Note: the PDK is modified. The flow below ran on ASAP7 with modified .lib files, in which the cells' delays, pin capacitances and power were randomly rescaled. The results are therefore not those of the original ASAP7. The other PDK files (.lef, .gds, wire RC) are unchanged.

--- config.mk ---
export PLATFORM = asap7
export DESIGN_NAME = updown_mod_counter
export DESIGN_NICKNAME = d
export VERILOG_FILES = /design/src/rtl/counter_pkg.sv /design/src/rtl/cnt_next_val.sv /design/src/rtl/updown_mod_counter.sv
export SDC_FILE = /design/constraint.sdc
export NUM_CORES = 1
export LEC_CHECK = 0
export ABC_CLOCK_PERIOD_IN_PS = 140
export BUFFER_PORTS_ARGS = -buffer_cell BUFx2_ASAP7_75t_R
export CORE_AREA = 1 1 5.1 5.3
export CORNER = TC
export CTS_CLUSTER_DIAMETER = 8
export DETAILED_ROUTE_END_ITERATION = 10
export DIE_AREA = 0 0 6.1 6.3
export HOLD_SLACK_MARGIN = 5.0
export PLACE_DENSITY = 0.68
export RECOVER_POWER = 100
export SLEW_MARGIN = 5
export SYNTH_ARGS = -nofsm -noshare
export SYNTH_HDL_FRONTEND = slang
export SYNTH_HIERARCHICAL = 1
export SYNTH_MINIMUM_KEEP_SIZE = 0
export SYNTH_SLANG_ARGS = --single-unit
export TC_NLDM_LIB_FILES = /design/modified/asap7sc7p5t_AO_RVT_TT_nldm_211120.lib /design/modified/asap7sc7p5t_INVBUF_RVT_TT_nldm_220122.lib /design/modified/asap7sc7p5t_OA_RVT_TT_nldm_211120.lib /design/modified/asap7sc7p5t_SIMPLE_RVT_TT_nldm_211120.lib /design/modified/asap7sc7p5t_SEQ_RVT_TT_nldm_220123.lib
--- constraint.sdc ---
# times in ps, capacitances in fF
create_clock -name clk -period 140 [get_ports clk]
set_input_delay 28 -clock clk [delete_from_list [all_inputs] [get_ports clk]]
set_output_delay 28 -clock clk [all_outputs]
set_load 5 [all_outputs]
--- src/rtl/counter_pkg.sv ---
`default_nettype none
// ============================================================================
// Module      : counter_pkg
// Description : Shared constants and helpers for the counting primitives.
// Revision    : 1.0 - initial release
// ============================================================================
package counter_pkg;

  // End-of-range behaviour selectors for the SATURATE parameter.
  localparam int CNT_WRAP = 0;
  localparam int CNT_SAT  = 1;

  // Bits needed to hold values 0..v-1 (never less than 1). Parents use this
  // to size WIDTH from the modulus they need.
  function automatic int clog2(input longint unsigned v);
    int n;
    n = 0;
    for (int i = 0; i < 64; i++) begin
      if ((64'd1 << i) < v) begin
        n = i + 1;
      end
    end
    if (n == 0) begin
      n = 1;
    end
    return n;
  endfunction

endpackage
`default_nettype wire

--- src/rtl/cnt_next_val.sv ---
`default_nettype none
// ============================================================================
// Module      : cnt_next_val
// Description : Combinational one-step successor/predecessor within 0..MOD-1,
//               with wrap or saturate at the range ends and a wrap flag.
// Revision    : 1.0 - initial release
// ============================================================================
module cnt_next_val
  import counter_pkg::*;
#(
  parameter int     WIDTH    = 4,
  parameter longint MOD      = 16,
  parameter int     SATURATE = CNT_WRAP
) (
  input  logic [WIDTH-1:0] q_i,
  input  logic             up_i,
  output logic [WIDTH-1:0] next_o,
  output logic             wrap_o
);

  // One extra bit keeps the top value and the +1/-1 steps exact even
  // when the modulus equals 2^WIDTH.
  localparam logic [WIDTH:0] TOP_EXT = (WIDTH+1)'(MOD - 1);
  localparam logic [WIDTH:0] ONE_EXT = (WIDTH+1)'(1);

  logic [WIDTH:0] q_ext;
  logic [WIDTH:0] step_ext;
  logic           unused_step_msb;

  // Step one position in the requested direction, folding at the range ends.
  always_comb begin
    q_ext    = {1'b0, q_i};
    step_ext = q_ext;
    wrap_o   = 1'b0;
    if (up_i) begin
      if (q_ext == TOP_EXT) begin
        if (SATURATE != CNT_SAT) begin
          step_ext = '0;
          wrap_o   = 1'b1;
        end
      end else begin
        step_ext = q_ext + ONE_EXT;
      end
    end else begin
      if (q_ext == '0) begin
        if (SATURATE != CNT_SAT) begin
          step_ext = TOP_EXT;
          wrap_o   = 1'b1;
        end
      end else begin
        step_ext = q_ext - ONE_EXT;
      end
    end
  end

  // Results never exceed MOD-1, so the guard bit is always zero here.
  assign next_o          = step_ext[WIDTH-1:0];
  assign unused_step_msb = step_ext[WIDTH];

endmodule
`default_nettype wire

--- src/rtl/updown_mod_counter.sv ---
`default_nettype none
// ============================================================================
// Module      : updown_mod_counter
// Description : Parametrised synchronous up/down modulo counter with enable,
//               clear, clamped load, wrap/saturate mode and a cascadable
//               combinational terminal count.
// Revision    : 1.0 - initial release
// ============================================================================
module updown_mod_counter
  import counter_pkg::*;
#(
  parameter int     WIDTH     = 4,
  parameter longint MOD       = 16,
  parameter int     SATURATE  = CNT_WRAP,
  parameter longint RESET_VAL = 0
) (
  input  logic             clk,
  input  logic             rst,
  input  logic             en,
  input  logic             up,
  input  logic             clr,
  input  logic             load,
  input  logic [WIDTH-1:0] load_val,
  output logic [WIDTH-1:0] q,
  output logic             tc,
  output logic             wrapped,
  output logic             load_err
);

  // Reject illegal parameter sets at elaboration rather than at run time.
  generate
    if (WIDTH < 1 || WIDTH > 32) begin : g_bad_width
      $error("updown_mod_counter: WIDTH must be in 1..32");
    end
    if (MOD < 2 || MOD > (longint'(1) << WIDTH)) begin : g_bad_mod
      $error("updown_mod_counter: MOD must be in 2..2^WIDTH");
    end
    if (SATURATE != CNT_WRAP && SATURATE != CNT_SAT) begin : g_bad_sat
      $error("updown_mod_counter: SATURATE must be 0 or 1");
    end
    if (RESET_VAL < 0 || RESET_VAL >= MOD) begin : g_bad_rst
      $error("updown_mod_counter: RESET_VAL must be below MOD");
    end
  endgenerate

  localparam logic [WIDTH-1:0] TOP_V   = WIDTH'(MOD - 1);
  localparam logic [WIDTH-1:0] RST_V   = WIDTH'(RESET_VAL);
  localparam logic [WIDTH:0]   MOD_EXT = (WIDTH+1)'(MOD);

  logic [WIDTH-1:0] cnt_q,  cnt_d;
  logic             wrap_q, wrap_d;
  logic             lerr_q, lerr_d;
  logic [WIDTH-1:0] step_val;
  logic             step_wrap;

  cnt_next_val #(
    .WIDTH    (WIDTH),
    .MOD      (MOD),
    .SATURATE (SATURATE)
  ) u_next (
    .q_i    (cnt_q),
    .up_i   (up),
    .next_o (step_val),
    .wrap_o (step_wrap)
  );

  // Priority mux clr > load > en > hold; the pulse flags default low.
  always_comb begin
    cnt_d  = cnt_q;
    wrap_d = 1'b0;
    lerr_d = 1'b0;
    if (clr) begin
      cnt_d = '0;
    end else if (load) begin
      if ({1'b0, load_val} < MOD_EXT) begin
        cnt_d = load_val;
      end else begin
        cnt_d  = TOP_V;
        lerr_d = 1'b1;
      end
    end else if (en) begin
      cnt_d  = step_val;
      wrap_d = step_wrap;
    end
  end

  // State registers; reset overrides every other control.
  always_ff @(posedge clk) begin
    if (rst) begin
      cnt_q  <= RST_V;
      wrap_q <= 1'b0;
      lerr_q <= 1'b0;
    end else begin
      cnt_q  <= cnt_d;
      wrap_q <= wrap_d;
      lerr_q <= lerr_d;
    end
  end

  // Unregistered so a following stage can use it as its enable on this edge.
  assign tc       = en & (up ? (cnt_q == TOP_V) : (cnt_q == '0));
  assign q        = cnt_q;
  assign wrapped  = wrap_q;
  assign load_err = lerr_q;

endmodule
`default_nettype wire

--- asap7_excerpts/config.mk ---
# Excerpt of asap7/config.mk
# The design's config.mk overrides what is set with ?=.
export DONT_USE_CELLS          = *x1p*_ASAP7* *xp*_ASAP7*
export DONT_USE_CELLS          += SDF* ICG*
export IO_PLACER_H             ?= M4
export IO_PLACER_V             ?= M5
export MIN_ROUTING_LAYER       ?= M2
export MIN_CLK_ROUTING_LAYER   ?= M4
export MAX_ROUTING_LAYER       ?= M7
--- asap7_excerpts/tech.lef ---
# Excerpt of asap7/lef/asap7_tech_1x_201209.lef
LAYER M1
  TYPE ROUTING ;
  DIRECTION VERTICAL ;
  PITCH 0.036 ;
  WIDTH 0.018 ;
END M1
LAYER M2
  TYPE ROUTING ;
  DIRECTION HORIZONTAL ;
  WIDTH 0.018 ;
  PITCH 0.045 0.036 ;
END M2
LAYER M3
  TYPE ROUTING ;
  DIRECTION VERTICAL ;
  PITCH 0.036 ;
  WIDTH 0.018 ;
END M3
LAYER M4
  TYPE ROUTING ;
  DIRECTION HORIZONTAL ;
  PITCH 0.048 ;
  WIDTH 0.024 ;
END M4
LAYER M5
  TYPE ROUTING ;
  DIRECTION VERTICAL ;
  PITCH 0.048 ;
  WIDTH 0.024 ;
END M5
LAYER M6
  TYPE ROUTING ;
  DIRECTION HORIZONTAL ;
  PITCH 0.064 ;
  WIDTH 0.032 ;
END M6
LAYER M7
  TYPE ROUTING ;
  DIRECTION VERTICAL ;
  PITCH 0.064 ;
  WIDTH 0.032 ;
  TYPE ROUTING ;
  DIRECTION VERTICAL ;
END M7
# Excerpt of asap7/lef/asap7sc7p5t_28_R_1x_220121a.lef
SITE asap7sc7p5t
  CLASS CORE ;
  SIZE 0.054 BY 0.270 ;
END asap7sc7p5t
--- asap7_excerpts/setRC.tcl ---
# Excerpt of asap7/setRC.tcl
# Resistance in kohm and capacitance in fF, per um of wire. Final timing uses extracted values instead.
set_layer_rc -layer M2 -resistance 4.62311E-02 -capacitance 1.84542E-01
set_layer_rc -layer M3 -resistance 3.63251E-02 -capacitance 1.53955E-01
set_layer_rc -layer M4 -resistance 2.03083E-02 -capacitance 1.89434E-01
set_layer_rc -layer M5 -resistance 1.93005E-02 -capacitance 1.71593E-01
set_layer_rc -layer M6 -resistance 1.18619E-02 -capacitance 1.76146E-01
set_layer_rc -layer M7 -resistance 1.25311E-02 -capacitance 1.47030E-01
set_wire_rc -signal -resistance 3.23151E-02 -capacitance 1.73323E-01
set_wire_rc -clock -resistance 5.13971E-02 -capacitance 1.44549E-01
--- asap7_excerpts/modified/cells.lib ---
/* Modified .lib (not the original ASAP7 values) */
/* An excerpt, not the whole library; the values are the modified ones that the flow read. It holds,
   for a selection of cell families, the type with the most total area after synthesis (run 1). Some
   cells of the worst setup path after synthesis (run 1) are included. Some of that path's arcs have
   their delay table, with only the index points near the path's slews and loads. Where several
   tables fit an arc's edges, the slowest sets its delay; tables that set no delay on this path are
   left out. Further tables are examples, with their first few index points only. Units and nominal
   conditions, the same in each file, are given once. Everything else is left out. */
/* /design/modified/asap7sc7p5t_AO_RVT_TT_nldm_211120.lib (modified) */
library (asap7sc7p5t_AO_RVT_TT_nldm_211120) {
  delay_model : table_lookup;
  capacitive_load_unit (1,ff);
  leakage_power_unit : "1pW";
  time_unit : "1ps";
  voltage_unit : "1V";
  input_threshold_pct_fall : 50;
  input_threshold_pct_rise : 50;
  nom_voltage : 0.7;
  output_threshold_pct_fall : 50;
  output_threshold_pct_rise : 50;
  slew_lower_threshold_pct_fall : 10;
  slew_lower_threshold_pct_rise : 10;
  slew_upper_threshold_pct_fall : 90;
  slew_upper_threshold_pct_rise : 90;
  lu_table_template (delay_template_7x7_x1) {
    variable_1 : input_net_transition;
    variable_2 : total_output_net_capacitance;
  }
  cell (AO21x1_ASAP7_75t_R) {
    area : 0.08748;
    leakage_power () {
      value : 280.279;
    }
    pin (Y) {
      direction : output;
      function : "(A1 * A2) + (B)";
      timing () {
        related_pin : "A2";
        timing_sense : positive_unate;
        timing_type : combinational;
        cell_fall (delay_template_7x7_x1) {
          index_1 ("5, 10");
          index_2 ("0.72, 1.44");
          values ( \
            "14.1745, 16.4368", \
            "15.2407, 17.5057" \
          );
        }
      }
    }
    pin (A1) {
      direction : input;
      capacitance : 0.361416;
    }
    pin (A2) {
      direction : input;
      capacitance : 0.370513;
    }
    pin (B) {
      direction : input;
      capacitance : 0.370979;
    }
  }
}
/* /design/modified/asap7sc7p5t_INVBUF_RVT_TT_nldm_220122.lib (modified) */
library (asap7sc7p5t_INVBUF_RVT_TT_nldm_211120) {
  lu_table_template (delay_template_7x7_x1) {
    variable_1 : input_net_transition;
    variable_2 : total_output_net_capacitance;
  }
  power_lut_template (power_template_7x7_x1) {
    variable_1 : input_transition_time;
    variable_2 : total_output_net_capacitance;
  }
  cell (BUFx6f_ASAP7_75t_R) {
    area : 0.1458;
    leakage_power () {
      value : 470.663;
    }
    pin (Y) {
      direction : output;
      function : "A";
      timing () {
        related_pin : "A";
        timing_sense : positive_unate;
        timing_type : combinational;
        cell_fall (delay_template_7x7_x1) {
          index_1 ("5, 10, 20, 40");
          index_2 ("2.88, 5.76");
          values ( \
            "8.87925, 10.1384", \
            "9.90405, 11.1643", \
            "11.9058, 13.1482", \
            "15.2733, 16.5773" \
          );
        }
      }
      internal_power () {
        related_pin : "A";
        rise_power (power_template_7x7_x1) {
          index_1 ("5, 10");
          index_2 ("2.88, 5.76");
          values ( \
            "0.505726, 0.528635", \
            "0.495315, 0.516579" \
          );
        }
      }
    }
    pin (A) {
      direction : input;
      capacitance : 0.82998;
    }
  }
  cell (INVx2_ASAP7_75t_R) {
    area : 0.05832;
    leakage_power () {
      value : 194.404;
    }
    pin (Y) {
      direction : output;
      function : "!A";
      timing () {
        related_pin : "A";
        timing_sense : negative_unate;
        timing_type : combinational;
        cell_fall (delay_template_7x7_x1) {
          index_1 ("20, 40, 80");
          index_2 ("5.76, 11.52");
          values ( \
            "11.2262, 17.006", \
            "15.0235, 21.5531", \
            "20.2371, 28.9974" \
          );
        }
      }
    }
    pin (A) {
      direction : input;
      capacitance : 0.906536;
    }
  }
}
/* /design/modified/asap7sc7p5t_OA_RVT_TT_nldm_211120.lib (modified) */
library (asap7sc7p5t_OA_RVT_TT_nldm_211120) {
  lu_table_template (delay_template_7x7_x1) {
    variable_1 : input_net_transition;
    variable_2 : total_output_net_capacitance;
  }
  power_lut_template (power_template_7x7_x1) {
    variable_1 : input_transition_time;
    variable_2 : total_output_net_capacitance;
  }
  cell (OA21x2_ASAP7_75t_R) {
    area : 0.10206;
    leakage_power () {
      value : 199.161;
    }
    pin (Y) {
      direction : output;
      function : "(A1 * B) + (A2 * B)";
      timing () {
        related_pin : "A2";
        timing_sense : positive_unate;
        timing_type : combinational;
        cell_fall (delay_template_7x7_x1) {
          index_1 ("5, 10, 20");
          index_2 ("1.44, 2.88");
          values ( \
            "19.4747, 22.3064", \
            "20.5925, 23.4334", \
            "23.176, 26.0158" \
          );
        }
      }
      internal_power () {
        related_pin : "B";
        when : "(!A1 * A2)";
        rise_power (power_template_7x7_x1) {
          index_1 ("5, 10, 20");
          index_2 ("1.44, 2.88");
          values ( \
            "0.145887, 0.152937", \
            "0.142777, 0.149614", \
            "0.139262, 0.142428" \
          );
        }
      }
    }
    pin (A1) {
      direction : input;
      capacitance : 0.416013;
    }
    pin (A2) {
      direction : input;
      capacitance : 0.438668;
    }
    pin (B) {
      direction : input;
      capacitance : 0.42949;
    }
  }
}
/* /design/modified/asap7sc7p5t_SIMPLE_RVT_TT_nldm_211120.lib (modified) */
library (asap7sc7p5t_SIMPLE_RVT_TT_nldm_211120) {
  lu_table_template (delay_template_7x7_x1) {
    variable_1 : input_net_transition;
    variable_2 : total_output_net_capacitance;
  }
  cell (AND5x1_ASAP7_75t_R) {
    area : 0.11664;
    leakage_power () {
      value : 137.373;
    }
    pin (Y) {
      direction : output;
      function : "(A * B * C * D * E)";
      timing () {
        related_pin : "A";
        timing_sense : positive_unate;
        timing_type : combinational;
        cell_rise (delay_template_7x7_x1) {
          index_1 ("5, 10, 20");
          index_2 ("5.76, 11.52, 23.04");
          values ( \
            "29.7346, 42.4419, 67.1031", \
            "30.3339, 43.0337, 67.7165", \
            "31.5801, 44.2979, 68.9629" \
          );
        }
      }
    }
    pin (A) {
      direction : input;
      capacitance : 0.438136;
    }
    pin (B) {
      direction : input;
      capacitance : 0.397513;
    }
    pin (C) {
      direction : input;
      capacitance : 0.396724;
    }
    pin (D) {
      direction : input;
      capacitance : 0.397947;
    }
    pin (E) {
      direction : input;
      capacitance : 0.42927;
    }
  }
  cell (NAND2x1_ASAP7_75t_R) {
    area : 0.08748;
    leakage_power () {
      value : 199.806;
    }
    pin (Y) {
      direction : output;
      function : "(!A) + (!B)";
      timing () {
        related_pin : "A";
        timing_sense : negative_unate;
        timing_type : combinational;
        cell_rise (delay_template_7x7_x1) {
          index_1 ("5, 10, 20");
          index_2 ("0.72, 1.44, 2.88");
          values ( \
            "8.40545, 10.8065, 15.4895", \
            "9.79493, 12.2747, 16.9421", \
            "12.7581, 15.1911, 19.9164" \
          );
        }
      }
    }
    pin (A) {
      direction : input;
      capacitance : 0.960478;
    }
    pin (B) {
      direction : input;
      capacitance : 0.960621;
    }
  }
  cell (NOR2x1_ASAP7_75t_R) {
    area : 0.08748;
    leakage_power () {
      value : 147.713;
    }
    pin (Y) {
      direction : output;
      function : "(!A * !B)";
      timing () {
        related_pin : "A";
        timing_sense : negative_unate;
        timing_type : combinational;
        cell_rise (delay_template_7x7_x1) {
          index_1 ("5, 10");
          index_2 ("0.72, 1.44");
          values ( \
            "6.7422, 8.78036", \
            "7.83449, 9.88874" \
          );
        }
      }
    }
    pin (A) {
      direction : input;
      capacitance : 0.771047;
    }
    pin (B) {
      direction : input;
      capacitance : 0.783229;
    }
  }
  cell (OR4x1_ASAP7_75t_R) {
    area : 0.10206;
    leakage_power () {
      value : 141.235;
    }
    pin (Y) {
      direction : output;
      function : "(A) + (B) + (C) + (D)";
      timing () {
        related_pin : "A";
        timing_sense : positive_unate;
        timing_type : combinational;
        cell_fall (delay_template_7x7_x1) {
          index_1 ("5, 10");
          index_2 ("0.72, 1.44");
          values ( \
            "20.0079, 22.5804", \
            "20.503, 23.0669" \
          );
        }
      }
    }
    pin (A) {
      direction : input;
      capacitance : 0.57829;
    }
    pin (B) {
      direction : input;
      capacitance : 0.535299;
    }
    pin (C) {
      direction : input;
      capacitance : 0.531344;
    }
    pin (D) {
      direction : input;
      capacitance : 0.550215;
    }
  }
  cell (TIELOx1_ASAP7_75t_R) {
    area : 0.04374;
    leakage_power () {
      value : 2.33438;
    }
    pin (L) {
      direction : output;
      function : "0";
    }
  }
  cell (XNOR2x1_ASAP7_75t_R) {
    area : 0.17496;
    leakage_power () {
      value : 285.788;
    }
    pin (Y) {
      direction : output;
      function : "(A * B) + (!A * !B)";
      timing () {
        related_pin : "B";
        timing_sense : positive_unate;
        timing_type : combinational;
        when : "A";
        cell_fall (delay_template_7x7_x1) {
          index_1 ("5, 10, 20");
          index_2 ("0.72, 1.44, 2.88");
          values ( \
            "15.7891, 18.0184, 22.0678", \
            "17.4503, 19.6531, 23.7106", \
            "20.6534, 22.8597, 26.9063" \
          );
        }
      }
    }
    pin (A) {
      direction : input;
      capacitance : 1.21565;
    }
    pin (B) {
      direction : input;
      capacitance : 1.21308;
    }
  }
}
/* /design/modified/asap7sc7p5t_SEQ_RVT_TT_nldm_220123.lib (modified) */
library (asap7sc7p5t_SEQ_RVT_TT_nldm_220123) {
  lu_table_template (delay_template_7x7) {
    variable_1 : input_net_transition;
    variable_2 : total_output_net_capacitance;
  }
  power_lut_template (passive_power_template_7x1) {
    variable_1 : input_transition_time;
  }
  cell (DFFHQNx1_ASAP7_75t_R) {
    area : 0.2916;
    leakage_power () {
      value : 567.45;
    }
    pin (QN) {
      direction : output;
      function : "IQN";
      timing () {
        related_pin : "CLK";
        timing_sense : non_unate;
        timing_type : rising_edge;
        cell_rise (delay_template_7x7) {
          index_1 ("5, 10, 20");
          index_2 ("1.44, 2.88");
          values ( \
            "39.3365, 45.3681", \
            "40.6522, 46.6851", \
            "43.1295, 49.1618" \
          );
        }
      }
    }
    pin (CLK) {
      direction : input;
      capacitance : 0.308578;
      internal_power () {
        when : "(!D * !QN)";
        fall_power (passive_power_template_7x1) {
          index_1 ("5, 10");
          values ( \
            "0.636959, 0.63315" \
          );
        }
      }
    }
    pin (D) {
      direction : input;
      capacitance : 0.363234;
    }
    ff (IQN,IQNN) {
      clocked_on : "CLK";
      next_state : "!D";
    }
  }
}
Results with the modified .lib:
[The excerpt's cells in the synthesized netlist (run 1)]
Instances and area
  DFFHQNx1: count 5, area 1.458 sq um
  OA21x2: count 11, area 1.123 sq um
  BUFx6f: count 6, area 0.875 sq um
  NOR2x1: count 5, area 0.437 sq um
  AND5x1: count 3, area 0.350 sq um
  AO21x1: count 4, area 0.350 sq um
  XNOR2x1: count 2, area 0.350 sq um
  INVx2: count 5, area 0.292 sq um
  NAND2x1: count 2, area 0.175 sq um
  OR4x1: count 1, area 0.102 sq um
  TIELOx1: count 1, area 0.044 sq um
  types not in the excerpt (7): count 11, area 0.977 sq um
  total: count 56, area 6.532 sq um

[Slew, load and delay along the worst setup path after synthesis (run 1)]
No wires, ideal clock.
Launch
  path kind: register -> register
  launch clock arrival: 0.0 ps
Arc by arc
  DFFHQNx1: arc CLK -> QN, edges rise -> rise, input transition 0.0 ps, fanout 3, load 2.05 fF, arc delay 40.6 ps
  INVx2: arc A -> Y, edges rise -> fall, input transition 22.8 ps, fanout 3, load 6.22 fF, arc delay 12.2 ps
  BUFx6f: arc A -> Y, edges fall -> fall, input transition 15.3 ps, fanout 5, load 3.42 fF, arc delay 11.2 ps
  OR4x1: arc A -> Y, edges fall -> fall, input transition 4.8 ps, fanout 2, load 1.14 fF, arc delay 21.5 ps
  OA21x2: arc B -> Y, edges fall -> fall, input transition 10.7 ps, fanout 1, load 1.21 fF, arc delay 15.2 ps
  XNOR2x1: arc B -> Y, edges fall -> fall, input transition 8.7 ps, fanout 1, load 0.37 fF, arc delay 15.9 ps
  AO21x1: arc A2 -> Y, edges fall -> fall, input transition 9.1 ps, fanout 1, load 0.44 fF, arc delay 14.2 ps
  OA21x2: arc A2 -> Y, edges fall -> fall, input transition 6.1 ps, fanout 1, load 0.83 fF, arc delay 18.5 ps
  BUFx6f: arc A -> Y, edges fall -> fall, input transition 7.6 ps, fanout 1, load 0.36 fF, arc delay 8.3 ps
End of the path
  arrival: 157.6 ps
  required time: 136.8 ps
  slack: -20.8 ps

Results with the modified .lib:
==> flow_summary.yaml, run 1 <==
finish:
  fillCellCount: 97
  nNetsFinal: 86
  fin_area_sq_um: 9.20
  drive_gt1_share_pct: 61.3
  syn2layout_area_growth_pct: 40.8
  diodes: 0
  finish.utilization_pct: 56.1
timing:
  fmax_mhz: 6750
  relSlewSlack_pct: 92.5
  setup_ws_ps: -8.21
  fin_worst_skew_ps: 0.541
  finalMaxSlewViolations: 0
  setup_violations: 4
  rsz0062_at_grt: "true"
  worst_slew_pin_slew_ps: 24.1
  period_needed_ps: 148
  fin_crit_sh_pct: 106
  hold_viol_final: 0
global_routing:
  track_usage_pct: 4.35
  grt_pass1_vias: 526
  grt_first_pass_wirelength_um: 205
  overflow: 0
  grt_max_degree: 11
clock_tree:
  numCtsBuffers: 3
  cts.clk_slew.worst_paths_ps: 6
  clockBufferDepth: 2
  holdBufCountCts: 0
  cts_root_buf: "BUFx2"
  cts.sinks: 5
  clk_latency_ps: 18
  htreeDepth: 1
  cts_tree: "done"
run_status:
  outcome: "finished with violations"
  violations: "negative setup slack"
setup_path:
  crit_path_end: "q[3]$_SDFFE_PP0P_"
  r2r_slack_ps: -8
  end_kind: "register"
  ff2ff_path_depth: 8
  path_cells: "INVx2 -> BUFx6f -> BUFx6f -> NAND2x1 -> OA21x2 -> XNOR2x1 -> AO21x1 -> OA21x2"
  cpLargestDelayFamily: "compound AO/OA/AOI/OAI gates"
  path_max_fanout: 3
  r2r-end: "q[3]$_SDFFE_PP0P_"
  cpPeakStageDelay_ps: 42
  crit_slowest_cell: "DFFHQNx1"
  rr_startpoint: "q[2]$_SDFFE_PP0P_"
  cp-start-kind: "register"
  critical_path_class: "reg2reg"
  required_ps: 148
  path_buf_inv: 3
  critical_path_arrival_ps: 156
  crit_start: "q[2]$_SDFFE_PP0P_"
  cp_num_cells: 8
placed_design:
  place_congestion: 0.460
  dpl.hpwl_um: 92.2
  postPlaceCellArea_sq_um: 8.21
  port_buffers: 15
floorplan:
  core_sq_um: 16.4
  die_h_um: 6.30
  initial_core_util_pct: 39.8
  die_x_um: 6.10
  ios: 17
  num_rows: 15
  die_area_sq_um: 38.4
routing:
  vias: 516
  drtIter0Drc: 14
  drc: 0
  wl_m3_um: 48
  dr_wl_m4_um: 17
  wl_m2_um: 47
  dr.pass1.iters: 2
  wl_um: 118
  viasPerCell: 4.91
  wire_per_inst_um: 1.12
  ant_nets: 0
synthesis:
  ys_async_sr_fraction_pct: 0
  synth-seq-area-share_pct: 22.3
  netlist_area_sq_um: 6.53
  syn_inst: 56
  synthTopCellsByCount: "OA21x2, BUFx6f, DFFHQNx1, INVx2, NOR2x1"
  ys.flop_type: "DFFHQNx1"
  synth_top_cells_by_area: "DFFHQNx1, OA21x2, BUFx6f"
  synth_most_common_cell: "OA21x2"
  ys_ff_latch: 5
  syn_avg_cell_area_sq_um: 0.117
  synth_warnings: 33
  synth_cell_types: 18
  yosysTopAreaCell: "DFFHQNx1"
  syn_nets: 66
  yosys.area.top_type_share_pct: 22.3
power:
  p_leak_nw: 13.5
  peakVddDrop_mv: 3.78
  power_per_cell_area_nw_per_um2: 15300
min_path:
  hp-class: "in2reg"
flow_run:
  drv_cap: 0
-- layer usage --
layer	share of wire, %	vias up	global-route usage (%)
M6	0	0	0
M2	40	264	9.33
M3	41	33	7.00
M1	-	213	-
M5	3.4	0	2.29
M7	0	-	0
M4	14	6	3.21
-- what timing repair did --
item                                    4_1_cts  5_1_grt
endpoints found under the hold margin         0        0
setup buffers                                 3        0
pin swaps                                     1        2
resized for setup                             5        1
endpoints found under the setup margin        4        4
-- stage by stage --
stage                     power (mW)  cells  setup slack, ps  setup TNS (ps)  hold WS (ps)
after floorplan               0.0874     56            -20.8           -50.4          32.8
after global placement        0.0950     98            -6.02           -8.16          42.8
after detailed placement      0.0952     98            -5.78           -10.7          42.7
after CTS                      0.142    105            -7.54           -22.4          23.7
after global routing           0.147    105            -11.4           -37.9          24.0
final                          0.141    105            -8.21           -23.6          24.3
-- worst reg2reg max path, stage by stage, from the launching register on --
cell and delay [ps]:
DFFHQNx1 42, INVx2 7, BUFx6f 9, BUFx6f 8, NAND2x1 6, OA21x2 18
XNOR2x1 18, AO21x1 14, OA21x2 16
-- registers in the layout, indices dropped and copies added (netlist names) --
| register | flops |
|---|---|
| wrapped | 1 |
| q | 4 |
-- where the power goes --
part / total [mW] / internal (mW) / switching, mW / leakage [nW]
sequential: 0.0520 / 0.0505 / 0.00146 / 2.76
combinational: 0.0476 / 0.0270 / 0.0206 / 10.4
clock: 0.0415 / 0.0291 / 0.0125 / 0.314
total: 0.141 / 0.107 / 0.0346 / 13.5
-- layout by cell type (no fill, tap or decap) --
cell type and count:
BUFx2 18, OA21x2 11, BUFx6f 9, INVx1 5, NOR2x1 5, DFFHQNx1 5, AO21x1 4, INVx2 2
AND5x1 2, NAND2x1 2, XNOR2x1 2, XNOR2x2 2, INVx3 1, AND5x2 1, AND4x2 1, TIELOx1 1
INVx4 1, OR3x1 1, OR4x1 1, OAI21x1 1
-- area by class of cell --
class / instances / area, sq um / share of cell area [%]
multi-input combinational: 33 / 3.70 / 40.3
timing repair buffer: 23 / 2.33 / 25.4
sequential: 5 / 1.46 / 15.8
tap: 30 / 0.875 / 9.51
inverter: 9 / 0.496 / 5.39
clock buffer: 4 / 0.292 / 3.17
tie: 1 / 0.0437 / 0.475
-- logic make-up (layout without fill, tap and decap cells) --
| logic type | count (synthesis) | after routing | synth area share [%] |
|---|---|---|---|
| XOR/XNOR | 4 | 4 | 10.3 |
| AO/OA/AOI/OAI | 16 | 16 | 24.3 |
| buffers and inverters | 17 | 36 | 23.0 |
| flip-flops | 5 | 5 | 22.3 |
| other | 1 | 1 | 0.670 |
| AND/OR/NAND/NOR | 13 | 13 | 19.4 |
-- worst min-delay path by stage --
stage	endpoint	from	depth (start not counted)
final	wrapped$_SDFF_PP0_	en	2
after global routing	wrapped$_SDFF_PP0_	en	2
after CTS	wrapped$_SDFF_PP0_	en	2
after detailed placement	wrapped$_SDFF_PP0_	en	2
after global placement	wrapped$_SDFF_PP0_	en	2
after floorplan	wrapped$_SDFF_PP0_	load	2
No activity file was read; power rests on OpenSTA's default activity.
==> run 2: changes to the inputs <==
--- a/config.mk
+++ b/config.mk
@@ -7,13 +7,12 @@
 export LEC_CHECK = 0
 export ABC_CLOCK_PERIOD_IN_PS = 140
 export BUFFER_PORTS_ARGS = -buffer_cell BUFx2_ASAP7_75t_R
-export CORE_AREA = 1 1 5.1 5.3
+export CORE_UTILIZATION = 40
 export CORNER = TC
 export CTS_CLUSTER_DIAMETER = 8
 export DETAILED_ROUTE_END_ITERATION = 10
-export DIE_AREA = 0 0 6.1 6.3
 export HOLD_SLACK_MARGIN = 5.0
-export PLACE_DENSITY = 0.68
+export PLACE_DENSITY = 0.69
 export RECOVER_POWER = 100
 export SLEW_MARGIN = 5
 export SYNTH_ARGS = -nofsm -noshare
Results with the modified .lib:
==> run 2 against run 1 <==
  * The flow still finishes with violations (negative setup slack)
  * First-iteration DRC count shrank 29%
  * Sequential share of layout area is 0.076 points higher
  * Worst setup slack worse by 1.9 ps
==> flow_summary.yaml, run 2 (same netlist as run 1, synthesis figures left out) <==
run_status:
  outcome: "finished with violations"
  violations: "negative setup slack"
global_routing:
  grt_pass1_vias: 493
  grt_max_degree: 11
  grt_first_pass_wirelength_um: 198
  track_usage_pct: 4.46
  overflow: 0
clock_tree:
  cts.sinks: 5
  cts_root_buf: "BUFx2"
  clk_latency_ps: 18
  cts.clk_slew.worst_paths_ps: 6
  clockBufferDepth: 2
  numCtsBuffers: 3
  cts_tree: "done"
  htreeDepth: 1
  holdBufCountCts: 0
setup_path:
  end_kind: "register"
  crit_start: "q[0]$_SDFFE_PP0P_"
  path_buf_inv: 2
  cp_common_cell: "OA21x2"
  path_max_fanout: 4
  critical_path_class: "reg2reg"
  cp-start-kind: "register"
  rr_startpoint: "q[0]$_SDFFE_PP0P_"
  path_cells: "INVx2 -> BUFx6f -> OR4x1 -> OA21x2 -> XNOR2x1 -> AO21x1 -> OA21x2"
  cp_num_cells: 7
  ff2ff_path_depth: 7
  cpLargestDelayFamily: "compound AO/OA/AOI/OAI gates"
  cpPeakStageDelay_ps: 43
  crit_slowest_cell: "DFFHQNx1"
  critical_path_arrival_ps: 165
  required_ps: 155
routing:
  drtIter0Drc: 10
  ant_nets: 0
  dr.pass1.iters: 2
  vias: 491
  wire_per_inst_um: 1.14
  wl_um: 117
  drc: 0
  viasPerCell: 4.77
timing:
  fin_crit_sh_pct: 107
  setup_violations: 4
  rsz0062_at_grt: "true"
  hold_viol_final: 0
  period_needed_ps: 150
  relSlewSlack_pct: 92.0
  worst_slew_pin_slew_ps: 25.6
  fin_setup_tns_ps: -32.4
  fmax_mhz: 6660
  setup_ws_ps: -10.1
  finalMaxSlewViolations: 0
  whs_ps: 23.9
  fin_worst_skew_ps: 0.516
min_path:
  hp-start: "en"
  hp-class: "in2reg"
  hold_depth: 2
floorplan:
  num_rows: 14
  ios: 17
  die_h_um: 6.04
  initial_core_util_pct: 43.2
  core_sq_um: 15.1
  die_area_sq_um: 36.5
  die_x_um: 6.04
finish:
  fin_area_sq_um: 9.16
  finish.utilization_pct: 60.6
  nNetsFinal: 86
  instances_no_fill: 103
  diodes: 0
  largest_register_ffs: 4
  final_common_cell: "BUFx2"
  drive_gt1_share_pct: 62.7
  final_cell_mix: "BUFx2, OA21x2, BUFx6f, NOR2x1, DFFHQNx1"
  fillCellCount: 89
  syn2layout_area_growth_pct: 40.2
power:
  p_leak_nw: 13.5
  power.total_mw: 0.141
  peakVddDrop_mv: 3.64
  power_per_cell_area_nw_per_um2: 15400
placed_design:
  pre_cts_ws_ps: -7.15
  place_congestion: 0.476
  postPlaceCellArea_sq_um: 8.15
  dp.cells: 96
  dpl.hpwl_um: 94.6
  port_buffers: 15
flow_run:
  drv_cap: 0
run 2: final timing paths:
path	to	slack (ps)
hold reg to reg	wrapped$_SDFF_PP0_	61
setup reg to reg	q[3]$_SDFFE_PP0P_	-10
hold / removal	wrapped$_SDFF_PP0_	24
setup / recovery	q[3]$_SDFFE_PP0P_	-10
run 2: final cells by class:
class	instances	area, sq um	share of cell area (%)
tie	1	0.0437	0.478
tap	28	0.816	8.92
timing repair buffer	23	2.33	25.5
inverter	9	0.510	5.57
sequential	5	1.46	15.9
multi-input combinational	33	3.70	40.4
clock buffer	4	0.292	3.18
run 2: report_power, final:
group / total (mW) / switching [mW] / leakage (nW) / internal, mW
Clock: 0.0416 / 0.0125 / 0.314 / 0.0291
Sequential: 0.0521 / 0.00154 / 2.76 / 0.0505
Combinational: 0.0476 / 0.0206 / 10.5 / 0.0271
Total: 0.141 / 0.0346 / 13.5 / 0.107
run 2: routing by layer:
metal  share of wire, %  vias up  global-route usage (%)  wire length (um)
M1                    -      212                       -                 -
M2                   36      251                    7.94                42
M3                   45       20                    8.32                53
M4                   15        8                    3.70                17
M5                  3.4        0                    2.09                 4
M6                    0        0                       0                 0
M7                    0        -                       0                 0
run 2: timing repair:
| item | 4_1_cts | 5_1_grt |
|---|---|---|
| resized for setup | 5 | 1 |
| pin swaps | 2 | 1 |
| gates cloned | 0 | 0 |
| setup endpoints to repair | 4 | 4 |
| setup buffers | 3 | 0 |
==> run 3: changes to the inputs <==
--- a/config.mk
+++ b/config.mk
@@ -7,12 +7,14 @@
 export LEC_CHECK = 0
 export ABC_CLOCK_PERIOD_IN_PS = 140
 export BUFFER_PORTS_ARGS = -buffer_cell BUFx2_ASAP7_75t_R
-export CORE_UTILIZATION = 40
+export CELL_PAD_IN_SITES_DETAIL_PLACEMENT = 1
+export CELL_PAD_IN_SITES_GLOBAL_PLACEMENT = 1
+export CORE_UTILIZATION = 33
 export CORNER = TC
 export CTS_CLUSTER_DIAMETER = 8
 export DETAILED_ROUTE_END_ITERATION = 10
 export HOLD_SLACK_MARGIN = 5.0
-export PLACE_DENSITY = 0.69
+export PLACE_DENSITY_LB_ADDON = 0.1
 export RECOVER_POWER = 100
 export SLEW_MARGIN = 5
 export SYNTH_ARGS = -nofsm -noshare
==> constraint.sdc (replaced) <==
# times in ps, capacitances in fF
create_clock -name clk -period 140 [get_ports clk]
set_input_delay 28 -clock clk [delete_from_list [all_inputs] [get_ports clk]]
set_output_delay 28 -clock clk [all_outputs]
set_load 10 [all_outputs]
Results with the modified .lib:
==> run 3 against run 2 <==
  * The run still ends with negative setup slack unresolved
  * Sequential share of layout area is 1.2 points lower
  * Clock power rose by 3%
  * Fmax decreased by 0.27%
  * First-iteration DRC count is 100% lower
  * Sequential power about the same
  * Register-to-register slack about the same
  * Global-route usage about the same
  * Largest cell class unchanged
  * Clock skew up 0.41 ps
  * Via count rose by 6.9%
  * Highest routed layer unchanged
  * Combinational power is 22% higher
==> flow_summary.yaml, run 3 (same netlist as run 1, synthesis figures left out) <==
placed_design:
  place_congestion: 0.467
  port_buffers: 15
  dpl.hpwl_um: 105
  dp.cells: 99
routing:
  dr.pass1.iters: 1
  ant_nets: 0
  vias: 525
  wl_m2_um: 55
  wl_m3_um: 69
  wl_um: 146
  viasPerCell: 4.77
  wire_per_inst_um: 1.33
  drtIter0Drc: 0
  dr_wl_m4_um: 10
  drc: 0
timing:
  worst_slew_pin_slew_ps: 32.5
  fmax_mhz: 6640
  rsz0062_at_grt: "true"
  whs_ps: 24.3
  fin_worst_skew_ps: 0.930
  fin_setup_tns_ps: -32.8
  relSlewSlack_pct: 89.8
  hold_viol_final: 0
  finalMaxSlewViolations: 0
  setup_violations: 4
  fin_crit_sh_pct: 107
  setup_ws_ps: -10.5
  period_needed_ps: 150
power:
  peakVddDrop_mv: 3.97
  power_per_cell_area_nw_per_um2: 15500
  p_leak_nw: 14.7
min_path:
  hp-start: "en"
  hold_depth: 2
  hold_end: "wrapped$_SDFF_PP0_"
  hp-class: "in2reg"
setup_path:
  r2r_slack_ps: -9
  r2r-end: "q[3]$_SDFFE_PP0P_"
  critical_path_class: "reg2out"
  path_max_fanout: 2
  end_kind: "primary output"
  cp-start-kind: "register"
  required_ps: 112
  critical_path_arrival_ps: 122
  ff2ff_path_depth: 7
  rr_startpoint: "q[0]$_SDFFE_PP0P_"
clock_tree:
  holdBufCountCts: 0
  cts_tree: "done"
  htreeDepth: 1
  clockBufferDepth: 2
  cts.sinks: 5
  cts.clk_slew.worst_paths_ps: 6
  numCtsBuffers: 3
  cts_root_buf: "BUFx2"
  clk_latency_ps: 18
floorplan:
  ios: 17
  die_x_um: 6.45
  die_h_um: 6.45
  die_area_sq_um: 41.6
  initial_core_util_pct: 34.6
  num_rows: 16
  core_sq_um: 18.9
finish:
  instances_no_fill: 110
  drive_gt1_share_pct: 66.7
  diodes: 0
  largest_register_ffs: 4
  syn2layout_area_growth_pct: 51.3
  nNetsFinal: 89
  finish.utilization_pct: 52.3
  final_common_cell: "BUFx2"
  fillCellCount: 151
  final_cell_mix: "BUFx2, OA21x2, BUFx6f, NOR2x1, DFFHQNx1"
global_routing:
  track_usage_pct: 4.47
  overflow: 0
  grt_pass1_vias: 534
  grt_first_pass_wirelength_um: 222
  grt_max_degree: 11
run_status:
  violations: "negative setup slack"
  outcome: "finished with violations"
flow_run:
  drv_cap: 0
==> run 3: changes by cell type in the layout (fill, tap and decap cells not counted) <==
cell / before / now
NAND2x1: 2 / 1
NAND2x2: 0 / 1
AND5x1: 2 / 1
BUFx6f: 9 / 11
BUFx2: 18 / 19
INVx4: 1 / 0
INVx2: 3 / 1
INVx3: 1 / 4
AND5x2: 1 / 2
==> run 3: critical path: stages, from the launching register on <==
cell      delay, ps
DFFHQNx1         44
BUFx6f           11
AND5x2           20
OA21x2           17
BUFx6f           12
==> run 3: repair_timing <==
item                                    4_1_cts  5_1_grt
gates resized for setup                       4        2
endpoints found under the setup margin        4        4
setup buffers                                 5        2
pin swaps                                     9        6
==> run 3: power by group <==
part	internal, mW	total [mW]	switching (mW)
sequential	0.0505	0.0520	0.00151
combinational	0.0303	0.0581	0.0278
clock	0.0291	0.0428	0.0138
total	0.110	0.153	0.0430
==> run 3: per-stage QoR <==
stage | setup slack (ps) | power (mW) | cell area [sq um]
3_5_place_dp | -8.65 | 0.101 | 8.16
5_1_grt | -14.0 | 0.159 | 9.89
6_report | -10.5 | 0.153 | 9.89
4_1_cts | -10.8 | 0.151 | 9.43
2_1_floorplan | -25.2 | 0.0941 | 6.65
3_3_place_gp | -9.05 | 0.101 | 8.16
==> run 3: cell type report <==
class / instances / area, sq um / share of cell area (%)
sequential: 5 / 1.46 / 14.7
clock buffer: 4 / 0.292 / 2.95
multi-input combinational: 33 / 3.94 / 39.8
tie: 1 / 0.0437 / 0.442
inverter: 9 / 0.525 / 5.31
tap: 32 / 0.933 / 9.44
timing repair buffer: 26 / 2.70 / 27.3
==> run 3: worst max-delay path by stage <==
stage,slack (ps),cells past startpoint,endpoint,startpoint
global placement,-9,5,q[1]$_SDFFE_PP0P_,q[1]$_SDFFE_PP0P_
detailed placement,-9,5,q[1]$_SDFFE_PP0P_,q[1]$_SDFFE_PP0P_
global route,-14,4,tc,q[1]$_SDFFE_PP0P_
CTS,-11,4,tc,q[0]$_SDFFE_PP0P_
finish,-10,4,tc,q[1]$_SDFFE_PP0P_
floorplan,-25,8,q[3]$_SDFFE_PP0P_,q[0]$_SDFFE_PP0P_
==> run 3: routing by layer <==
| metal | track usage (%) | part of all wire [%] |
|---|---|---|
| M6 | 0 | 0 |
| M5 | 3.31 | 6.8 |
| M7 | 0 | 0 |
| M2 | 8.27 | 38 |
| M3 | 8.12 | 47 |
| M4 | 2.53 | 6.8 |
